Note: the PDK is modified. The flow below ran on IHP SG13G2 with a modified .lib file, in which the cells' delays, pin capacitances and power were randomly rescaled. The results are therefore not those of the original IHP SG13G2. The other PDK files (.lef, .gds, wire RC) are unchanged.

### src/rtl/mux_arb_pkg.sv
// Shared definitions for the 4-channel round-robin mux arbiter.
//   NUM_CH / SEL_W : channel count and select width
//   state_e        : arbiter FSM state encoding
//   CH_A..CH_D     : channel codes, equal to the mux select value {s1,s2}
//   ch_onehot()    : channel code to one-hot request/grant mask
package mux_arb_pkg;

    localparam int unsigned NUM_CH = 4;
    localparam int unsigned SEL_W  = 2;

    typedef enum logic {
        IDLE  = 1'b0,
        GRANT = 1'b1
    } state_e;

    localparam logic [SEL_W-1:0] CH_A = 2'd0;
    localparam logic [SEL_W-1:0] CH_B = 2'd1;
    localparam logic [SEL_W-1:0] CH_C = 2'd2;
    localparam logic [SEL_W-1:0] CH_D = 2'd3;

    function automatic logic [NUM_CH-1:0] ch_onehot(input logic [SEL_W-1:0] ch);
        return NUM_CH'(1) << ch;
    endfunction

endpackage

### src/rtl/mux4_rr_arbiter_if.sv
// Request/grant and output-handshake bundle of the mux arbiter.
//   req        : channel requests, bit0=a .. bit3=d
//   out_ready  : consumer accepts the current mux output
//   s1, s2     : mux select, {s1,s2} = granted channel code
//   gnt        : one-hot grant, zero when idle
//   out_valid  : mux output carries a granted channel's data
//   burst_last : current transfer ends the burst
// master = arbiter side, slave = requesters/consumer side.
interface mux4_rr_arbiter_if;
    import mux_arb_pkg::*;

    logic [NUM_CH-1:0] req;
    logic              out_ready;
    logic              s1;
    logic              s2;
    logic [NUM_CH-1:0] gnt;
    logic              out_valid;
    logic              burst_last;

    modport master (
        input  req, out_ready,
        output s1, s2, gnt, out_valid, burst_last
    );

    modport slave (
        output req, out_ready,
        input  s1, s2, gnt, out_valid, burst_last
    );

endinterface

### src/rtl/rr_pick4.sv
// Rotating-priority picker: returns the first set req bit searching from ptr
// upward with wrap 3->0.
//   req : candidate requests
//   ptr : highest-priority channel
//   idx : winning channel (0 when none)
//   any : at least one request set
module rr_pick4
    import mux_arb_pkg::*;
(
    input  logic [NUM_CH-1:0] req,
    input  logic [SEL_W-1:0]  ptr,
    output logic [SEL_W-1:0]  idx,
    output logic              any
);

    always_comb begin
        idx = '0;
        any = 1'b0;
        for (int i = 0; i < NUM_CH; i++) begin
            logic [SEL_W-1:0] c;
            // 2-bit add wraps naturally
            c = ptr + SEL_W'(i);
            if (!any && req[c]) begin
                idx = c;
                any = 1'b1;
            end
        end
    end

endmodule

### src/rtl/mux4_rr_arbiter.sv
// Round-robin arbiter driving the select lines of a 4:1 data mux.
// Holds a grant across the valid/ready handshake, limits each grant to
// MAX_BURST accepted transfers and hands off back-to-back when others wait.
//   clk   : clock, rising edge
//   rst_n : synchronous active-low reset
//   bus   : request/grant/handshake bundle (master side)
module mux4_rr_arbiter
    import mux_arb_pkg::*;
#(
    parameter int unsigned MAX_BURST = 4
) (
    input logic               clk,
    input logic               rst_n,
    mux4_rr_arbiter_if.master bus
);

    localparam logic [4:0] BurstLim = 5'(MAX_BURST);

    state_e            state_q, state_d;
    logic [SEL_W-1:0]  ptr_q, ptr_d;
    logic [SEL_W-1:0]  cur_q, cur_d;
    logic [3:0]        bcnt_q, bcnt_d;
    logic [NUM_CH-1:0] gnt_q, gnt_d;
    logic [SEL_W-1:0]  sel_q, sel_d;
    logic              valid_q, valid_d;

    logic [SEL_W-1:0]  pick_idx, hand_idx;
    logic              pick_any, hand_any;
    logic [4:0]        bcnt_inc;
    logic              xfer;
    logic              burst_more;

    // Initial pick from IDLE uses the stored pointer.
    rr_pick4 u_pick_init (
        .req (bus.req),
        .ptr (ptr_q),
        .idx (pick_idx),
        .any (pick_any)
    );

    // Hand-off pick excludes the current owner and starts after it.
    rr_pick4 u_pick_hand (
        .req (bus.req & ~ch_onehot(cur_q)),
        .ptr (cur_q + 2'd1),
        .idx (hand_idx),
        .any (hand_any)
    );

    assign bcnt_inc   = {1'b0, bcnt_q} + 5'd1;
    assign xfer       = valid_q && bus.out_ready;
    assign burst_more = bus.req[cur_q] && (bcnt_inc < BurstLim);

    always_comb begin
        state_d = state_q;
        ptr_d   = ptr_q;
        cur_d   = cur_q;
        bcnt_d  = bcnt_q;
        gnt_d   = gnt_q;
        sel_d   = sel_q;
        valid_d = valid_q;
        unique case (state_q)
            IDLE: begin
                if (pick_any) begin
                    state_d = GRANT;
                    cur_d   = pick_idx;
                    sel_d   = pick_idx;
                    gnt_d   = ch_onehot(pick_idx);
                    valid_d = 1'b1;
                    bcnt_d  = '0;
                end
            end
            GRANT: begin
                if (xfer) begin
                    if (burst_more) begin
                        bcnt_d = bcnt_q + 4'd1;
                    end else begin
                        ptr_d = cur_q + 2'd1;
                        if (hand_any) begin
                            cur_d  = hand_idx;
                            sel_d  = hand_idx;
                            gnt_d  = ch_onehot(hand_idx);
                            bcnt_d = '0;
                        end else if (bus.req[cur_q]) begin
                            // Sole requester: fresh burst, selects untouched.
                            bcnt_d = '0;
                        end else begin
                            // Selects keep their last value while idle.
                            state_d = IDLE;
                            gnt_d   = '0;
                            valid_d = 1'b0;
                        end
                    end
                end
            end
            default: state_d = IDLE;
        endcase
    end

    always_ff @(posedge clk) begin
        if (!rst_n) begin
            state_q <= IDLE;
            ptr_q   <= CH_A;
            cur_q   <= CH_A;
            bcnt_q  <= '0;
            gnt_q   <= '0;
            sel_q   <= CH_A;
            valid_q <= 1'b0;
        end else begin
            state_q <= state_d;
            ptr_q   <= ptr_d;
            cur_q   <= cur_d;
            bcnt_q  <= bcnt_d;
            gnt_q   <= gnt_d;
            sel_q   <= sel_d;
            valid_q <= valid_d;
        end
    end

    assign bus.gnt        = gnt_q;
    assign bus.s1         = sel_q[1];
    assign bus.s2         = sel_q[0];
    assign bus.out_valid  = valid_q;
    assign bus.burst_last = (state_q == GRANT) &&
                            ((bcnt_inc == BurstLim) || !bus.req[cur_q]);

endmodule

### src/flat_wrapper.sv
// flat-port wrapper written by rule: the top's interface ports become plain ports
module mux4_rr_arbiter_flat import mux_arb_pkg::*;
#(
    parameter int unsigned MAX_BURST = 4
)
  (clk, rst_n, bus_req, bus_out_ready, bus_s1, bus_s2, bus_gnt, bus_out_valid, bus_burst_last);
  mux4_rr_arbiter_if bus_i ();
  input logic clk;
  input logic rst_n;
  input wire logic [$bits(bus_i.req)-1:0] bus_req;
  input wire logic [$bits(bus_i.out_ready)-1:0] bus_out_ready;
  output wire logic [$bits(bus_i.s1)-1:0] bus_s1;
  output wire logic [$bits(bus_i.s2)-1:0] bus_s2;
  output wire logic [$bits(bus_i.gnt)-1:0] bus_gnt;
  output wire logic [$bits(bus_i.out_valid)-1:0] bus_out_valid;
  output wire logic [$bits(bus_i.burst_last)-1:0] bus_burst_last;
  assign bus_i.req = bus_req;
  assign bus_i.out_ready = bus_out_ready;
  assign bus_s1 = bus_i.s1;
  assign bus_s2 = bus_i.s2;
  assign bus_gnt = bus_i.gnt;
  assign bus_out_valid = bus_i.out_valid;
  assign bus_burst_last = bus_i.burst_last;
  mux4_rr_arbiter #(.MAX_BURST(MAX_BURST)) u_core (.clk(clk), .rst_n(rst_n), .bus(bus_i));
endmodule
### config.mk
export PLATFORM = ihp-sg13g2
export DESIGN_NAME = mux4_rr_arbiter_flat
export DESIGN_NICKNAME = d
export VERILOG_FILES = /design/src/rtl/mux_arb_pkg.sv /design/src/rtl/mux4_rr_arbiter_if.sv /design/src/rtl/rr_pick4.sv /design/src/rtl/mux4_rr_arbiter.sv /design/src/flat_wrapper.sv
export SDC_FILE = /design/constraint.sdc
export NUM_CORES = 1
export LEC_CHECK = 0
export ABC_AREA = 1
export BUFFER_PORTS_ARGS = -buffer_cell sg13g2_buf_1
export CORE_MARGIN = 22
export CORE_UTILIZATION = 31
export DETAILED_ROUTE_END_ITERATION = 10
export LIB_FILES = /design/modified/sg13g2_stdcell_typ_1p20V_25C.lib
export RECOVER_POWER = 50
export SETUP_SLACK_MARGIN = 0.1
export SLEW_MARGIN = 20
export SYNTH_ARGS = -nofsm -noshare
export SYNTH_HDL_FRONTEND = slang
export SYNTH_SLANG_ARGS = --single-unit
### constraint.sdc
create_clock -name clk -period 1.86 [get_ports clk]
set_input_delay 0.093 -clock clk [delete_from_list [all_inputs] [get_ports clk]]
set_output_delay 0.093 -clock clk [all_outputs]
set_load 0.01 [all_outputs]
### ihp-sg13g2_excerpts/config.mk
# Excerpt of ihp-sg13g2/config.mk
# A value set with ?= is a default, which the design's own settings replace.
export DONT_USE_CELLS += \
sg13g2_lgcp_1 \
sg13g2_sighold \
sg13g2_slgcp_1 \
sg13g2_dfrbp_2
export IO_PLACER_V ?= Metal2
export IO_PLACER_H ?= Metal3
export MIN_ROUTING_LAYER    ?= Metal2
export MAX_ROUTING_LAYER    ?= Metal5
### ihp-sg13g2_excerpts/tech.lef
# Excerpt of ihp-sg13g2/lef/sg13g2_tech.lef
LAYER Metal2
  TYPE ROUTING ;
  DIRECTION VERTICAL ;
  PITCH 0.48 ;
  WIDTH 0.20 ;
END Metal2
LAYER Metal3
  TYPE ROUTING ;
  DIRECTION HORIZONTAL ;
  PITCH 0.42 ;
  WIDTH 0.20 ;
END Metal3
LAYER Metal4
  TYPE ROUTING ;
  DIRECTION VERTICAL ;
  PITCH 0.48 ;
  WIDTH 0.20 ;
END Metal4
LAYER Metal5
  TYPE ROUTING ;
  DIRECTION HORIZONTAL ;
  PITCH 0.42 ;
  WIDTH 0.20 ;
END Metal5
# Excerpt of ihp-sg13g2/lef/sg13g2_stdcell.lef
SITE CoreSite
  CLASS CORE ;
  SIZE 0.48 BY 3.78 ;
END CoreSite
### ihp-sg13g2_excerpts/setRC.tcl
# Excerpt of ihp-sg13g2/setRC.tcl
# Resistance in kohm and capacitance in pF, per um of wire. Final timing uses extracted values instead.
set_layer_rc -layer Metal2 -resistance 2.53519E-03 -capacitance 1.69121E-04
set_layer_rc -layer Metal3 -resistance 1.54329E-03 -capacitance 1.82832E-04
set_layer_rc -layer Metal4 -resistance 6.31424E-04 -capacitance 1.66454E-04
set_layer_rc -layer Metal5 -resistance 6.84051E-04 -capacitance 8.57431E-05
set_wire_rc -signal -resistance 2.07259E-03 -capacitance 1.73072E-04
set_wire_rc -clock -resistance 2.48603E-03 -capacitance 1.44812E-04
### ihp-sg13g2_excerpts/modified/cells.lib
/* Modified .lib (not the original IHP SG13G2 values) */
/* Excerpt of the modified library that the flow read. It holds, for a selection of cell families,
   the type with the most instances after synthesis of the first run. Some cells of the worst setup
   path after synthesis of the first run are included. Delay tables are given for some arcs of that
   path, cut to the rows and columns near its slews and loads. Where several tables fit an arc's
   edges, the slowest sets its delay; tables that set no delay on this path are left out. Further
   tables are examples, with their first few index points only. Everything else is left out. */
/* /design/modified/sg13g2_stdcell_typ_1p20V_25C.lib (modified) */
library (sg13g2_stdcell_typ_1p20V_25C) {
  delay_model : table_lookup;
  capacitive_load_unit (1,pf);
  leakage_power_unit : "1pW";
  time_unit : "1ns";
  voltage_unit : "1V";
  input_threshold_pct_fall : 50;
  input_threshold_pct_rise : 50;
  nom_voltage : 1.2;
  output_threshold_pct_fall : 50;
  output_threshold_pct_rise : 50;
  slew_lower_threshold_pct_fall : 20;
  slew_lower_threshold_pct_rise : 20;
  slew_upper_threshold_pct_fall : 80;
  slew_upper_threshold_pct_rise : 80;
  power_lut_template (POWER_7x7ds1) {
    variable_1 : input_transition_time;
    variable_2 : total_output_net_capacitance;
  }
  lu_table_template (TIMING_DELAY_7x7ds1) {
    variable_1 : input_net_transition;
    variable_2 : total_output_net_capacitance;
  }
  power_lut_template (passive_POWER_7x1ds1) {
    variable_1 : input_transition_time;
  }
  cell (sg13g2_a21oi_1) {
    area : 9.072;
    cell_leakage_power : 127.069;
    pin (Y) {
      direction : "output";
      function : "!((A1*A2)+B1)";
      internal_power () {
        related_pin : "B1";
        rise_power (POWER_7x7ds1) {
          index_1 ("0.0186, 0.0966, 0.174");
          index_2 ("0.001, 0.0234, 0.039");
          values ( \
            "0.0019843, 0.00238021, 0.00234369", \
            "0.00193171, 0.00216001, 0.00220251", \
            "0.00206797, 0.00209228, 0.00214493" \
          );
        }
      }
    }
    pin (A1) {
      direction : "input";
      capacitance : 0.00382768;
      rise_capacitance : 0.00379212;
      fall_capacitance : 0.00386324;
    }
    pin (A2) {
      direction : "input";
      capacitance : 0.00387285;
      rise_capacitance : 0.00393169;
      fall_capacitance : 0.00381401;
    }
    pin (B1) {
      direction : "input";
      capacitance : 0.00365543;
      rise_capacitance : 0.00374498;
      fall_capacitance : 0.00356589;
    }
  }
  cell (sg13g2_a21oi_2) {
    area : 14.5152;
    pin (Y) {
      direction : "output";
      function : "!((A1*A2)+B1)";
      timing () {
        related_pin : "B1";
        timing_sense : negative_unate;
        timing_type : combinational;
        when : "(A1 * !A2)";
        cell_fall (TIMING_DELAY_7x7ds1) {
          index_1 ("0.0186, 0.0966, 0.174");
          index_2 ("0.001, 0.0468");
          values ( \
            "0.0196398, 0.0724316", \
            "0.0386732, 0.117588", \
            "0.048798, 0.151294" \
          );
        }
      }
    }
    pin (A1) {
      direction : "input";
      capacitance : 0.00738256;
      rise_capacitance : 0.0073128;
      fall_capacitance : 0.00745231;
    }
    pin (A2) {
      direction : "input";
      capacitance : 0.00772196;
      rise_capacitance : 0.00783763;
      fall_capacitance : 0.00760628;
    }
    pin (B1) {
      direction : "input";
      capacitance : 0.00716294;
      rise_capacitance : 0.0073427;
      fall_capacitance : 0.00698317;
    }
  }
  cell (sg13g2_and2_1) {
    area : 9.072;
    cell_leakage_power : 159.628;
    pin (X) {
      direction : "output";
      function : "(A*B)";
      timing () {
        related_pin : "A";
        timing_sense : positive_unate;
        timing_type : combinational;
        cell_rise (TIMING_DELAY_7x7ds1) {
          index_1 ("0.0186, 0.0966");
          index_2 ("0.001, 0.0234");
          values ( \
            "0.0590048, 0.120223", \
            "0.0876536, 0.149738" \
          );
        }
      }
    }
    pin (A) {
      direction : "input";
      capacitance : 0.00241543;
      rise_capacitance : 0.00241715;
      fall_capacitance : 0.0024137;
    }
    pin (B) {
      direction : "input";
      capacitance : 0.00240931;
      rise_capacitance : 0.00246002;
      fall_capacitance : 0.0023586;
    }
  }
  cell (sg13g2_buf_16) {
    area : 45.36;
    cell_leakage_power : 2202.77;
    pin (X) {
      direction : "output";
      function : "A";
      timing () {
        related_pin : "A";
        timing_sense : positive_unate;
        timing_type : combinational;
        cell_rise (TIMING_DELAY_7x7ds1) {
          index_1 ("0.0186, 0.0966, 0.174");
          index_2 ("0.001, 0.3744, 0.624");
          values ( \
            "0.0503726, 0.116948, 0.156603", \
            "0.084249, 0.151898, 0.19147", \
            "0.106223, 0.175687, 0.215083" \
          );
        }
      }
    }
    pin (A) {
      direction : "input";
      capacitance : 0.0172204;
      rise_capacitance : 0.0175092;
      fall_capacitance : 0.0169316;
    }
  }
  cell (sg13g2_dfrbpq_1) {
    area : 48.9888;
    cell_leakage_power : 571.778;
    pin (Q) {
      direction : "output";
      function : "IQ";
      timing () {
        related_pin : "CLK";
        timing_sense : non_unate;
        timing_type : rising_edge;
        cell_rise (TIMING_DELAY_7x7ds1) {
          index_1 ("0.0186, 0.0966");
          index_2 ("0.039, 0.0648");
          values ( \
            "0.296657, 0.377151", \
            "0.33951, 0.419604" \
          );
        }
      }
    }
    pin (CLK) {
      direction : "input";
      capacitance : 0.00335131;
      rise_capacitance : 0.00359291;
      fall_capacitance : 0.00306944;
      internal_power () {
        rise_power (passive_POWER_7x1ds1) {
          index_1 ("0.0186, 0.0966");
          values ( \
            "0.0127038, 0.0122596" \
          );
        }
      }
    }
    pin (D) {
      direction : "input";
      capacitance : 0.00171774;
      rise_capacitance : 0.00170553;
      fall_capacitance : 0.00172996;
    }
    pin (RESET_B) {
      direction : "input";
      capacitance : 0.00615486;
      rise_capacitance : 0.00616687;
      fall_capacitance : 0.00614484;
    }
    ff (IQ,IQN) {
      clear : "RESET_B'";
      clocked_on : "CLK";
      next_state : "D";
    }
  }
  cell (sg13g2_inv_1) {
    area : 5.4432;
    cell_leakage_power : 81.2741;
    pin (Y) {
      direction : "output";
      function : "!(A)";
      internal_power () {
        related_pin : "A";
        rise_power (POWER_7x7ds1) {
          index_1 ("0.0186, 0.0966, 0.174");
          index_2 ("0.001, 0.0234, 0.039");
          values ( \
            "0.00142727, 0.00183538, 0.00182977", \
            "0.00142684, 0.0016082, 0.00168026", \
            "0.00159932, 0.00155584, 0.00159937" \
          );
        }
      }
    }
    pin (A) {
      direction : "input";
      capacitance : 0.00332624;
      rise_capacitance : 0.00338627;
      fall_capacitance : 0.00326622;
    }
  }
  cell (sg13g2_inv_4) {
    area : 10.8864;
    pin (Y) {
      direction : "output";
      function : "!(A)";
      timing () {
        related_pin : "A";
        timing_sense : negative_unate;
        timing_type : combinational;
        cell_fall (TIMING_DELAY_7x7ds1) {
          index_1 ("0.0966, 0.174, 0.3294");
          index_2 ("0.001, 0.0936");
          values ( \
            "0.0409348, 0.150627", \
            "0.0511154, 0.194083", \
            "0.0638141, 0.259142" \
          );
        }
      }
    }
    pin (A) {
      direction : "input";
      capacitance : 0.0130165;
      rise_capacitance : 0.0132499;
      fall_capacitance : 0.012783;
    }
  }
  cell (sg13g2_nand2_1) {
    area : 7.2576;
    cell_leakage_power : 160.054;
    pin (Y) {
      direction : "output";
      function : "!(A*B)";
    }
    pin (A) {
      direction : "input";
      capacitance : 0.00291479;
      rise_capacitance : 0.00295692;
      fall_capacitance : 0.00287266;
    }
    pin (B) {
      direction : "input";
      capacitance : 0.0030079;
      rise_capacitance : 0.00312699;
      fall_capacitance : 0.0028888;
    }
  }
  cell (sg13g2_nand2_2) {
    area : 10.8864;
    pin (Y) {
      direction : "output";
      function : "!(A*B)";
      timing () {
        related_pin : "A";
        timing_sense : negative_unate;
        timing_type : combinational;
        cell_rise (TIMING_DELAY_7x7ds1) {
          index_1 ("0.0186, 0.0966");
          index_2 ("0.001, 0.0468");
          values ( \
            "0.0325072, 0.137842", \
            "0.0619653, 0.20567" \
          );
        }
      }
    }
    pin (A) {
      direction : "input";
      capacitance : 0.00564754;
      rise_capacitance : 0.00574106;
      fall_capacitance : 0.00555402;
    }
    pin (B) {
      direction : "input";
      capacitance : 0.00577026;
      rise_capacitance : 0.00601183;
      fall_capacitance : 0.00552869;
    }
  }
  cell (sg13g2_nor2_1) {
    area : 7.2576;
    cell_leakage_power : 195.699;
    pin (Y) {
      direction : "output";
      function : "!(A+B)";
    }
    pin (A) {
      direction : "input";
      capacitance : 0.00319271;
      rise_capacitance : 0.00316279;
      fall_capacitance : 0.00322264;
    }
    pin (B) {
      direction : "input";
      capacitance : 0.00306501;
      rise_capacitance : 0.00314241;
      fall_capacitance : 0.00298761;
    }
  }
  cell (sg13g2_nor2b_1) {
    area : 9.072;
    pin (Y) {
      direction : "output";
      function : "!(A+!B_N)";
      timing () {
        related_pin : "A";
        timing_sense : negative_unate;
        timing_type : combinational;
        cell_rise (TIMING_DELAY_7x7ds1) {
          index_1 ("0.0186, 0.0966, 0.174");
          index_2 ("0.001, 0.0234, 0.039");
          values ( \
            "0.0469783, 0.223557, 0.34348", \
            "0.077478, 0.270469, 0.390545", \
            "0.0939197, 0.314947, 0.436917" \
          );
        }
      }
    }
    pin (A) {
      direction : "input";
      capacitance : 0.00306965;
      rise_capacitance : 0.00314725;
      fall_capacitance : 0.00299206;
    }
    pin (B_N) {
      direction : "input";
      capacitance : 0.00237923;
      rise_capacitance : 0.00241094;
      fall_capacitance : 0.00234753;
    }
  }
  cell (sg13g2_tiehi) {
    area : 7.2576;
    cell_leakage_power : 84.7765;
    pin (L_HI) {
      direction : "output";
      function : "1";
    }
  }
  cell (sg13g2_xnor2_1) {
    area : 14.5152;
    cell_leakage_power : 218.139;
    pin (Y) {
      direction : "output";
      function : "!(A^B)";
      timing () {
        related_pin : "A";
        timing_sense : non_unate;
        timing_type : combinational;
        cell_rise (TIMING_DELAY_7x7ds1) {
          index_1 ("0.0186, 0.0966");
          index_2 ("0.001, 0.0234, 0.039");
          values ( \
            "0.0505884, 0.173366, 0.257003", \
            "0.0762022, 0.203282, 0.287257" \
          );
        }
      }
    }
    pin (A) {
      direction : "input";
      capacitance : 0.00567801;
      rise_capacitance : 0.00571153;
      fall_capacitance : 0.00564449;
    }
    pin (B) {
      direction : "input";
      capacitance : 0.00513919;
      rise_capacitance : 0.00516071;
      fall_capacitance : 0.00511768;
    }
  }
}
# results with the modified .lib
---- Use of the excerpt's cells after synthesis of the first run ----
instances and area
  cell                           number  area (µm²)
  a21oi_1                        30      272.2
  inv_1                          28      152.4
  nor2_1                         21      152.4
  nand2_1                        15      108.9
  dfrbpq_1                       12      587.9
  and2_1                         12      108.9
  a21oi_2                        9       130.6
  inv_4                          3       32.7
  nand2_2                        2       21.8
  nor2b_1                        2       18.1
  buf_16                         1       45.4
  xnor2_1                        1       14.5
  tiehi                          1       7.3
  types not in the excerpt (14)  22      237.6
  all cells                      159     1,890.6

---- Worst setup path after synthesis of the first run, arc by arc ----
OpenSTA, ideal clock, no wires.
start of the path
  kind .................................... flip-flop to flip-flop
  launch clock arrival .................... 0.0000 ns
arcs
  cell      timing arc  edges         input slew (ns)  load capacitance (pF)  cell delay (ns)  arrival at the output (ns)
  dfrbpq_1  CLK -> Q    rise -> rise  0.0000           0.0441                 0.3023           0.3023
  inv_4     A -> Y      rise -> fall  0.2082           0.0221                 0.0891           0.3914
  nand2_1   A -> Y      fall -> rise  0.0663           0.0076                 0.0927           0.4841
  a21oi_1   A1 -> Y     rise -> fall  0.0787           0.0061                 0.0843           0.5683
  nor2_2    A -> Y      fall -> rise  0.0636           0.0136                 0.1232           0.6916
  a21oi_2   B1 -> Y     rise -> fall  0.1052           0.0115                 0.0585           0.7501
  nand2_2   A -> Y      fall -> rise  0.0602           0.0211                 0.1035           0.8536
  nand2_2   B -> Y      rise -> fall  0.1200           0.0132                 0.1476           1.0012
  nor3_2    B -> Y      fall -> rise  0.0973           0.0069                 0.1548           1.1560
  a21oi_1   A1 -> Y     rise -> fall  0.1182           0.0030                 0.0821           1.2381
  nor2b_1   A -> Y      fall -> rise  0.0544           0.0017                 0.0668           1.3048
at the end point
  arrival time ............................ 1.3048 ns
  required time ........................... 1.7180 ns
  setup slack ............................. 0.4132 ns

# results with the modified .lib
==> results of run 1 <==
## path summary, 6_finish.rpt
| kind | slack [ns] | cells after the start | endpoint |
|---|---|---|---|
| worst max-delay path | 0.25 | 11 | u_core.bus.gnt[0]$_SDFFE_PN0P_ |
| worst min-delay path | 0.12 | 2 | u_core.bus.gnt[0]$_SDFFE_PN0P_ |
| worst max register to register | 0.25 | 11 | u_core.bus.gnt[0]$_SDFFE_PN0P_ |
| worst min register to register | 0.38 | 2 | u_core.bcnt_q[1]$_SDFFE_PN0P_ |
## state kept, by name, indices dropped and copies added, names as in the netlist
signal                cells
u_core.bcnt_q             2
u_core.bus.out_valid      1
u_core.ptr_q              2
u_core.cur_q              2
u_core.state_q            1
u_core.bus.gnt            4
## cells by family (layout without fill, tap and decap cells)
group,count (synthesis),in the layout,share of synthesized area
other,1,12,0.00384
DFF,12,12,0.311
buffers and inverters,34,52,0.130
xor gates and xnor gates,2,2,0.0154
AOI/OAI and AO/OA,41,41,0.226
and+or+nand+nor,69,69,0.314
## power breakdown
group          total [mW]  internal, mW  switching (mW)
Combinational       0.283         0.101           0.182
Clock               0.138        0.0740          0.0638
Sequential          0.473         0.453          0.0196
Total               0.893         0.628           0.265
## layout make-up
cell class                      instances  area, µm²
Timing Repair Buffer                   17        123
Multi-Input combinational cell        112       1060
Clock buffer                            3       43.5
Sequential cell                        12        593
Inverter                               32        192
Tie cell                               12       87.1
Fill cell                             408       3780
## cells in the final DEF (no fill, tap or decap), drive strengths merged
| cell | n |
|---|---|
| a21oi | 39 |
| inv | 32 |
| nor2 | 25 |
| buf | 20 |
| nand2 | 17 |
| and2 | 13 |
| tiehi | 12 |
| dfrbpq | 12 |
| nor3 | 7 |
| nor2b | 2 |
| and3 | 1 |
| a221oi | 1 |
| xnor2 | 1 |
| and4 | 1 |
| nand3 | 1 |
| nand3b | 1 |
| nand2b | 1 |
| xor2 | 1 |
| a22oi | 1 |
## cell usage after synthesis
library cell / instances / area (µm²)
sg13g2_nand2b_1: 1 / 9.07
sg13g2_nor3_1: 6 / 54.4
sg13g2_dfrbpq_1: 12 / 588
sg13g2_nor2b_1: 2 / 18.1
sg13g2_nand3b_1: 1 / 12.7
sg13g2_a21oi_2: 9 / 131
sg13g2_inv_4: 3 / 32.7
sg13g2_and2_2: 1 / 10.9
sg13g2_a22oi_1: 1 / 10.8
sg13g2_and4_1: 1 / 14.5
sg13g2_a221oi_1: 1 / 14.5
sg13g2_xnor2_1: 1 / 14.5
sg13g2_nand3_1: 1 / 9.07
sg13g2_tiehi: 1 / 7.26
sg13g2_buf_16: 1 / 45.4
sg13g2_nor2_2: 4 / 43.5
sg13g2_nand2_2: 2 / 21.8
sg13g2_nor3_2: 1 / 16.3
sg13g2_nor2_1: 21 / 152
sg13g2_and2_1: 12 / 109
sg13g2_a21oi_1: 30 / 272
sg13g2_buf_1: 1 / 7.26
sg13g2_inv_2: 1 / 7.26
sg13g2_inv_1: 28 / 152
sg13g2_and3_1: 1 / 12.7
sg13g2_nand2_1: 15 / 109
sg13g2_xor2_1: 1 / 14.5
## layer usage
| layer | vias up | global-route usage |
|---|---|---|
| Metal5 | - | 0 |
| Metal4 | 0 | 0 |
| Metal3 | 4 | 0.0586 |
| Metal1 | 561 | - |
| Metal2 | 402 | 0.0833 |
## metrics by stage
| step | utilization | power [mW] | std cells | setup slack [ns] |
|---|---|---|---|---|
| after floorplan | - | 0.694 | 170 | 0.413 |
| final | 0.356 | 0.893 | 188 | 0.250 |
| after detailed placement | 0.347 | 0.761 | 185 | 0.180 |
| after CTS | 0.355 | 0.899 | 188 | 0.160 |
| after global placement | 0.347 | 0.761 | 185 | 0.188 |
| after global routing | 0.356 | 0.948 | 188 | 0.0661 |
==> impl.org, run 1 <==
** Critical path
- The most critical setup path has its startpoint at u_core.ptr_q[0]$_SDFFE_PN0P_.
- Kind of cell adding the most delay to the critical path :: simple AND/OR/NAND/NOR gates
- Worst path buffer plus inverter count :: 2
- On the critical path, the stage with the largest delay is an instance of sg13g2_dfrbpq_2.
- Traced cell by cell, the critical path runs through buf_1 -> and2_1 -> a21oi_1 -> and2_1 -> a21oi_2 -> inv_1 -> a21oi_2 -> nand2_2 -> nor3_2 -> a21oi_1 -> nor2b_1.
- The worst setup path is captured at a flip-flop.
- Data required time at the worst endpoint :: 1.87 ns
- Arrival time at the worst endpoint :: 1.62 ns
- Of all nets on the critical path, the largest fanout is 7.
- The worst setup path is launched from a flip-flop.
- Longest individual stage delay on the worst path :: 0.26 ns
- Startpoint of the worst register-to-register path :: u_core.ptr_q[0]$_SDFFE_PN0P_
- The worst setup path is of the flip-flop to flip-flop kind.

** Routing
- For this block, the via count after detailed routing is 967.
- Dividing the detail-routed wire length by the instance count gives 18.0 µm.
- In the detailed route, the total length drawn on Metal3 is 1.64 mm.
- Post-DR vias/cell :: 5.14
- For this block, the initial DRC count from the detailed router was 64.
- In this run the remaining antenna-violating nets after routing total 0.
- The detailed router used layers up to and including Metal4.
- In the final routing, the length of wire on Metal2 measures 1.73 mm.
- Number of search-and-repair iterations in the first detailed-routing pass :: 4
- Wire length on Metal4 :: 21 µm
- Routed wire length :: 3.38 mm
- In the routed design, unresolved DRC markers number 0.

** Layout
- Relative to the synthesized area, the layout overhead comes to 10.8%.
- Number of antenna repair diodes :: 0
- In the final layout, the share of cells above drive strength 1 is 0.149.
- The final layout contains 197 nets.
- Summing all non-filler instances in the final layout gives an area of 2100 µm².

** Timing
- Final Critical Period :: 1.61 ns
- Maximum clock frequency :: 621 MHz
- For the final routed database, the setup TNS stands at 0 ns.
- Final worst clock skew :: 0.000306 ns
- Number of max-fanout violations in the final report :: 0
- The total count of hold-check failures in the final report came to 0.
- For the pin with the worst max-slew slack, the measured transition is 0.207 ns.
- Final clock period utilization by the worst path :: 0.865
- Worst Hold Margin :: 0.117 ns
- Headroom to the max-slew limit came out at 0.917.
- Setup repair after global routing left no endpoint under its margin.
- Final number of setup-violating endpoints :: 0
- Max-slew violation total from the final report :: 0

** Global route
- Across every metal layer, demand over resource in global routing totals 0.0347.
- The first global-routing pass estimated 5.69 mm of wire.
- The number of antenna violations at the first check in global routing was 0.
- The number of global-route vias before repair is 1004.
- Entering global routing, the biggest net connects 9 pins.
- Overflow left after global routing :: 0

** CTS
- Counting the buffers created by CTS gives 3.
- Resized Gates After CTS :: 0
- Clock latency on the worst-skew pair :: 0.16 ns
- CTS clock-pin slew for the worst setup and hold paths :: 0.04 ns
- After clock tree synthesis, the flow added hold-fix buffers numbering 0.
- TritonCTS built the clock tree.
- In this run the post-CTS setup repair buffer count came out at 0.
- Maximum number of buffers from clock root to sink :: 2
- In this run the number of H-tree levels came out at 1.
- The clock drives 12 sinks.
- Root buffer cell :: sg13g2_buf_4

** Synth
- Sequential fraction of the synthesis area :: 0.311
- Summed instance area of the synthesized netlist :: 1890 µm²
- Number of synthesized register bits :: 12
- Count of different cell masters after synthesis :: 27
- Mean cell area of the mapped netlist :: 11.9 µm²
- For this run, the number of Yosys warnings is 1.
- Syn Inst Count :: 159

** Power and ir drop
- Peak supply drop :: 0.00195 V
- P per Cell Area :: 426 nW/µm²
- For this design the static power due to leakage is 349 nW.

** Placement
- Placer's final routability congestion estimate :: 0.470
- After legalization and detailed placement, the total HPWL measured 2.82 mm.
- In this run the cell area measured after placement is 2040 µm².
- Buffers placed on the I/O ports in this run total 14.

** Floorplan
- Core ar. :: 5880 µm²
- Width of the die :: 122 µm
- Top-level port count :: 15
- Number of well taps :: 0
- The die is 122 µm tall.
- After floorplanning, the core was divided into 20 placement rows.
- For this configuration, the core starts out at a cell density of 0.322.
- The die covers 14900 µm².

** Worst hold path
- Hold Crit Class :: input pin to flip-flop
- Hold path start :: rst_n

** Job
- Number of max-cap violations :: 0

** Run status
- Result of the run :: complete, no violations
(Power assumes the default switching activity.)
==> inputs of run 2 (changes only) <==
- BUFFER_PORTS_ARGS: -buffer_cell sg13g2_buf_1 -> -buffer_cell sg13g2_buf_4
# results with the modified .lib
==> impl.org, run 2 (synthesis results as in run 1) <==
** Routing
- The routed layout has 963 vias.
- The routed design has 3.26 mm of wire.
- In this run, the number of DRC markers left after iteration 0 of detailed routing was 34.
- Final routed DRC violation total :: 0
- Wire length on Metal4 :: 43 µm
- The first TritonRoute pass finished after 4 iterations.
- DR WL/cell :: 17.4 µm
- After detailed routing, the number of vias per cell comes to 5.15.
- In the final routing, the length of wire on Metal2 measures 1.64 mm.
- Metal3 routed WL :: 1.58 mm
- The detail route stage leaves a number of antenna-violating nets equal to 0.

** CTS
- Maximum number of buffers from clock root to sink :: 2
- Hold-fix buffer count after cts :: 0
- In this run the number of H-tree levels came out at 1.
- CTS clock-pin slew for the worst setup and hold paths :: 0.04 ns
- The cell sitting at the root of the clock tree is a sg13g2_buf_4.
- Sink Count :: 12
- Clock latency on the worst-skew pair :: 0.15 ns
- CTS Buf Count :: 3
- Post CTS Setup Buffer Count :: 0
- TritonCTS clock tree :: done

** Critical path
- In this run the worst path has a maximum fanout of 7.
- The kind of cell with the highest combined delay along the critical path is compound AO/OA/AOI/OAI gates.
- The cell that appears most often on the critical path is sg13g2_a21oi_1.
- The worst setup path is launched from a flip-flop.
- Arrival time at the worst endpoint :: 1.62 ns
- The worst setup path is of the flip-flop to flip-flop kind.
- Slowest library cell on the worst path :: sg13g2_dfrbpq_1
- In this design, the stage delay of the slowest critical-path cell is 0.28 ns.
- Walking the worst path, the cells encountered are buf_1 -> inv_4 -> a21oi_1 -> nor2_1 -> nor2_1 -> nand2_1 -> a21oi_1 -> a21oi_2 -> a21oi_1 -> a21oi_1 -> nor2b_1.
- Worst path buffer plus inverter count :: 2
- Data required time at the worst endpoint :: 1.87 ns
- STA classifies the critical path endpoint as a flip-flop.

** Timing
- Worst slew margin relative to its limit :: 0.919
- Clock skew on the completed layout was measured at 0.000964 ns.
- After routing, the total negative slack on setup checks comes to 0 ns.
- The tightest hold path in the finished design has a slack of 0.115 ns.
- The final count of pins violating max slew was 0.
- Tightest Pin Transition :: 0.203 ns
- Final Hold Viols :: 0
- Counting I/O delays and the setup requirement, the final critical path takes 1.60 ns.
- Final clock period utilization by the worst path :: 0.863
- Unrepaired setup endpoints after global routing :: no
- Setup violations remaining at the end of the flow were counted as 0.
- For this run, the top clock speed supported by timing is 623 MHz.
- Number of max-fanout violations in the final report :: 0

** Placement
- Placer's final routability congestion estimate :: 0.469
- Once detailed placement completed, the half-perimeter wirelength came to 2.79 mm.
- Port buffering added 14 buffers.

** Layout
- The register with the most flip-flops in the layout has 4 of them.
- Multi-input gate area :: 1050 µm²
- Most frequent cells in the layout :: sg13g2_a21oi_1, sg13g2_inv_1, sg13g2_nor2_1
- Compared with the post-synthesis result, the final layout area differs by 14.8%.
- The number of antenna diodes in the final layout is 0.
- Of the cells placed in the final design, the portion with a size suffix greater than 1 is 0.182.
- The filler cells instantiated in the layout total 411.
- Util after Layout :: 0.369
- Footprint of the flip-flops and latches :: 591 µm²
- Most common cell after layout, fill and taps aside :: sg13g2_a21oi_1
- For this run, the post-layout net count is 196.

** Power and ir drop
- Peak supply drop :: 0.00326 V
- In this run the static leakage power is 341 nW.
- P per Cell Area :: 417 nW/µm²

** Floorplan
- In this run the count of I/O pins placed on the die edge is 15.
- Tap insertion was completed with 0 tapcells.
- The region available for standard cell placement spans 5880 µm².
- Row count :: 20
- DIE AREA :: 14900 µm²
- Die boundary height :: 122 µm
- The floorplan step set the die width to 122 µm.
- Initial cell density of the core :: 0.322

** Job
- Number of max-cap violations :: 0

** Run status
- Result of the run :: complete, no violations

** Global route
- The first global-routing pass estimated 5.49 mm of wire.
- Entering global routing, the biggest net connects 9 pins.
- Overflow left after global routing :: 0
- The number of global-route vias before repair came to 1003.
- The number of antenna violations at the first check in global routing came to 0.
- Total track usage :: 0.0333

** Worst hold path
- Hold Crit Class :: input pin to flip-flop
run 2: cell types whose count changed in the layout (fill, tap and decap cells not counted), sizes merged:
cell,previous run,this run
dlygate4sd2,0,4
buf,20,15
run 2: power breakdown:
group,internal (mW),switching (mW)
Sequential,0.453,0.0230
Combinational,0.117,0.181
Clock,0.0738,0.0576
run 2: path summary, 6_finish.rpt:
kind / start / endpoint / slack, ns / cells after the start
hold reg to reg: u_core.bcnt_q[1]$_SDFFE_PN0P_ / u_core.bcnt_q[1]$_SDFFE_PN0P_ / 0.38 / 2
hold / removal: rst_n / u_core.bus.gnt[0]$_SDFFE_PN0P_ / 0.12 / 2
setup reg to reg: u_core.ptr_q[0]$_SDFFE_PN0P_ / u_core.bus.gnt[0]$_SDFFE_PN0P_ / 0.26 / 11
setup / recovery: u_core.ptr_q[0]$_SDFFE_PN0P_ / u_core.bus.gnt[0]$_SDFFE_PN0P_ / 0.26 / 11
run 2: layout make-up:
type / instances / share of cell area
timing repair buffer: 16 / 0.0936
tie: 12 / 0.0401
clock buffer: 3 / 0.0201
multi-input combinational: 112 / 0.485
inverter: 32 / 0.0886
sequential: 12 / 0.273
run 2: metal layers:
metal / track usage / part of all wire / vias up
Metal3: 0.0574 / 0.49 / 8
Metal2: 0.0783 / 0.50 / 398
Metal5: 0 / 0 / -
Metal4: 0 / 0.013 / 0
Metal1: - / - / 557
run 2: repair_timing:
| action | in CTS | in global routing |
|---|---|---|
| endpoints found under the setup margin | 0 | 2 |
| hold endpoints to repair | 0 | 0 |
| gates resized for setup | 0 | 4 |
run 2: through the flow:
step	cell area [µm²]	std cells	setup WS, ns	power, mW
5_1_grt	2170	187	0.0703	0.960
3_5_place_dp	2140	184	0.194	0.791
3_3_place_gp	2140	184	0.178	0.790
6_report	2170	187	0.256	0.905
4_1_cts	2180	187	0.173	0.925
2_1_floorplan	1970	170	0.413	0.694
==> inputs of run 3 (changes only) <==
- ABC_AREA: 1 -> default
- CAP_MARGIN: default -> 10
# results with the modified .lib
==> impl.org, run 3 <==
** Synth
- Summed instance area of the synthesized netlist :: 1870 µm²
- Number of synthesized register bits :: 12
- After synthesis, the cell types taking the most area are sg13g2_dfrbpq_1, sg13g2_a21oi_1, sg13g2_a221oi_1.
- The average instance in the mapped netlist occupies 14.7 µm².
- Ranked by instance count, the synthesized netlist is headed by sg13g2_a21oi_1, sg13g2_dfrbpq_1, sg13g2_nor2_1, sg13g2_inv_1, sg13g2_nand2_1.
- Yosys top cell by area :: sg13g2_dfrbpq_1
- The cell count after synthesis came out at 127.
- The share of the Yosys chip area taken by registers is 0.315.
- Of the post-synthesis cell area, the dominant cell type holds 0.315.
- Count of different cell masters after synthesis :: 33
- Yosys warns :: 1
- By instance count, the leading cell after synthesis is sg13g2_a21oi_1.
- Leading register cell type out of synthesis :: sg13g2_dfrbpq_1

** Floorplan
- Width of the die :: 122 µm
- Core ar. :: 5840 µm²
- For this configuration, the core starts out at a cell density of 0.320.
- The die covers 14800 µm².
- Number of well taps :: 0
- Row count :: 20
- Die boundary height :: 122 µm
- Top-level port count :: 15

** Worst hold path
- Hold Crit Class :: input pin to flip-flop
- The path with the worst hold slack has its endpoint at u_core.cur_q[1]$_SDFFE_PN0P_.
- Along the worst hold path, the cell count comes to 2.
- The worst hold path begins at rst_n.

** Global route
- Overflow left after global routing :: 0
- Initial antenna violation count :: 0
- Entering global routing, the biggest net connects 9 pins.
- Total track usage :: 0.0361
- Via count of the first global-routing pass :: 947
- Wire length of the first global-routing pass :: 5.90 mm

** Critical path
- Reg2Reg Capture Point :: u_core.bus.gnt[1]$_SDFFE_PN0P_
- Crit path launch type :: flip-flop
- The worst setup path is captured at a flip-flop.
- STA puts the critical path data required time at 1.86 ns.
- Together, buffers and inverters on the worst path number 2.
- Of all nets on the critical path, the largest fanout is 8.
- The slowest stage of the critical path is the sg13g2_mux4_1 cell.
- Number of cells traversed by the worst register-to-register path :: 6
- In this design, the stage delay of the slowest critical-path cell is 0.32 ns.
- Critical path's most frequent cell :: sg13g2_buf_1
- Broken down by cell family, the worst path's largest delay share belongs to compound AO/OA/AOI/OAI gates.
- The worst setup path is of the flip-flop to flip-flop kind.
- Startpoint of the worst register-to-register path :: u_core.cur_q[0]$_SDFFE_PN0P_
- Setup slack on the worst reg-to-reg path comes out at 0.26 ns.
- STA puts the critical path data arrival time at 1.60 ns.
- The signal on the critical path passes through buf_1 -> mux4_1 -> buf_1 -> nand2b_1 -> o21ai_1 -> a221oi_1.

** Power and ir drop
- P per Cell Area :: 373 nW/µm²
- Cell leakage power :: 354 nW
- Total power of the final layout :: 759 µW
- IR analysis of the VDD net gives a maximum drop of 0.00130 V.

** CTS
- At the later pin of the worst-skew pair, clock insertion delay measures 0.16 ns.
- H-tree depth :: 1
- In this run, CTS created clock tree buffers numbering 3.
- CTS clock-pin slew for the worst setup and hold paths :: 0.04 ns
- Resized Gates After CTS :: 0
- The longest clock path from root to sink contains 2 buffers.
- TritonCTS clock tree :: done
- Post CTS Setup Buffer Count :: 0
- The tree is rooted in a sg13g2_buf_4.
- The number of hold buffers added after CTS was 0.
- Sink Count :: 12

** Layout
- The library cell used most frequently in the layout, excluding fill and tap cells, is sg13g2_buf_1.
- Most frequent cells in the layout :: sg13g2_buf_1, sg13g2_a21oi_1, sg13g2_dfrbpq_1, sg13g2_tiehi, sg13g2_nor2_1
- Util after Layout :: 0.348
- Number of nets in the final layout :: 166
- Fill cells :: 399
- Area growth syn-to-layout :: 9.04%
- The register with the most flip-flops in the layout has 4 of them.
- Number of antenna repair diodes :: 0
- Fraction of final layout cells sized beyond drive strength 1 :: 0.0955

** Timing
- Headroom to the max-slew limit came out at 0.778.
- For the pin with the worst max-slew slack, the measured transition is 0.556 ns.
- Final Hold Viols :: 0
- Maximum clock frequency :: 625 MHz
- In the finished design, the share of the clock period the worst path needs comes to 0.860.
- Final number of setup-violating endpoints :: 0
- Between clock sinks in the finished design, the worst skew comes to 0.00308 ns.
- The max-fanout violation count is 0.
- The worst path in the final design needs a cycle of 1.60 ns, including I/O delays and setup.
- Setup_tns :: 0 ns
- Unrepaired setup endpoints after global routing :: no
- Max-slew violation total from the final report :: 0
- Post-route worst setup slack :: 0.260 ns
- Worst Hold Margin :: 0.0780 ns

** Routing
- After detailed routing, the wire length on Metal2 is 1.95 mm.
- Wires add up to 3.57 mm.
- For this run, the detailed router's first-pass iteration total came to 4.
- After detailed routing, the Metal3 layer carries 1.37 mm of wire.
- For this block, the initial DRC count from the detailed router was 144.
- Post-DR vias/cell :: 6.44
- Post-detailed-route count of antenna-violating nets :: 0
- Detailed routing placed a total of 244 µm of wire on Metal4.
- Vias :: 1011
- Final routed DRC violation total :: 0
- DR WL/cell :: 22.7 µm

** Run status
- The flow ran to the end, and the final reports show no timing, DRC or antenna violations.

** Job
- Max-cap violations in this run came to 0.

** Placement
- Post-DP HPWL :: 3.00 mm
- Timing analysis after detailed placement gives a worst setup slack of 0.260 ns.
- Buffers placed on the I/O ports in this run total 14.
- The congestion estimate from routability-driven global placement came to 0.474.
## run 3: worst max path at each step
stage,start,to,slack (ns),depth (start not counted)
final,u_core.cur_q[0]$_SDFFE_PN0P_,u_core.bus.gnt[1]$_SDFFE_PN0P_,0.26,6
after global routing,u_core.cur_q[0]$_SDFFE_PN0P_,u_core.bus.gnt[1]$_SDFFE_PN0P_,0.13,6
after CTS,u_core.cur_q[0]$_SDFFE_PN0P_,u_core.bus.gnt[2]$_SDFFE_PN0P_,0.24,6
after detailed placement,u_core.cur_q[0]$_SDFFE_PN0P_,u_core.bus.gnt[2]$_SDFFE_PN0P_,0.26,6
after global placement,u_core.cur_q[0]$_SDFFE_PN0P_,u_core.bus.gnt[2]$_SDFFE_PN0P_,0.27,6
after floorplan,u_core.state_q$_SDFF_PN0_,u_core.cur_q[0]$_SDFFE_PN0P_,0.23,7
## run 3: layout make-up
class / instances / area [µm²] / share of cell area
multi-input cells: 96 / 1010 / 0.495
repair buffers: 25 / 261 / 0.128
tie cells: 12 / 87.1 / 0.0428
clock buffers: 3 / 43.5 / 0.0214
flip-flops and latches: 12 / 588 / 0.289
inverters: 9 / 49.0 / 0.0241
## run 3: through the flow
step	instances	area, µm²
2_1_floorplan	138	1950
3_3_place_gp	154	2020
3_5_place_dp	154	2020
4_1_cts	157	2070
5_1_grt	157	2040
6_report	157	2040
## run 3: power by group
part           internal [mW]  switching, mW  total [mW]
registers              0.433         0.0130       0.446
logic                 0.0837         0.0941       0.178
clock network         0.0739         0.0609       0.135
total                  0.590          0.168       0.759
## run 3: layer usage
layer / vias to the layer above / share of wire / track usage
Metal5: - / 0 / 0
Metal4: 0 / 0.068 / 0
Metal3: 44 / 0.38 / 0.0479
Metal2: 453 / 0.55 / 0.104
Metal1: 514 / - / -
## run 3: logic make-up (layout without fill, tap and decap cells)
group	after synthesis	after routing	share of synthesized area
other	1	12	0.00389
and+or+nand+nor	58	58	0.295
DFF	12	12	0.315
xor gates and xnor gates	1	1	0.00778
buffers and inverters	18	37	0.136
muxes	4	4	0.0515
AOI/OAI and AO/OA	33	33	0.190
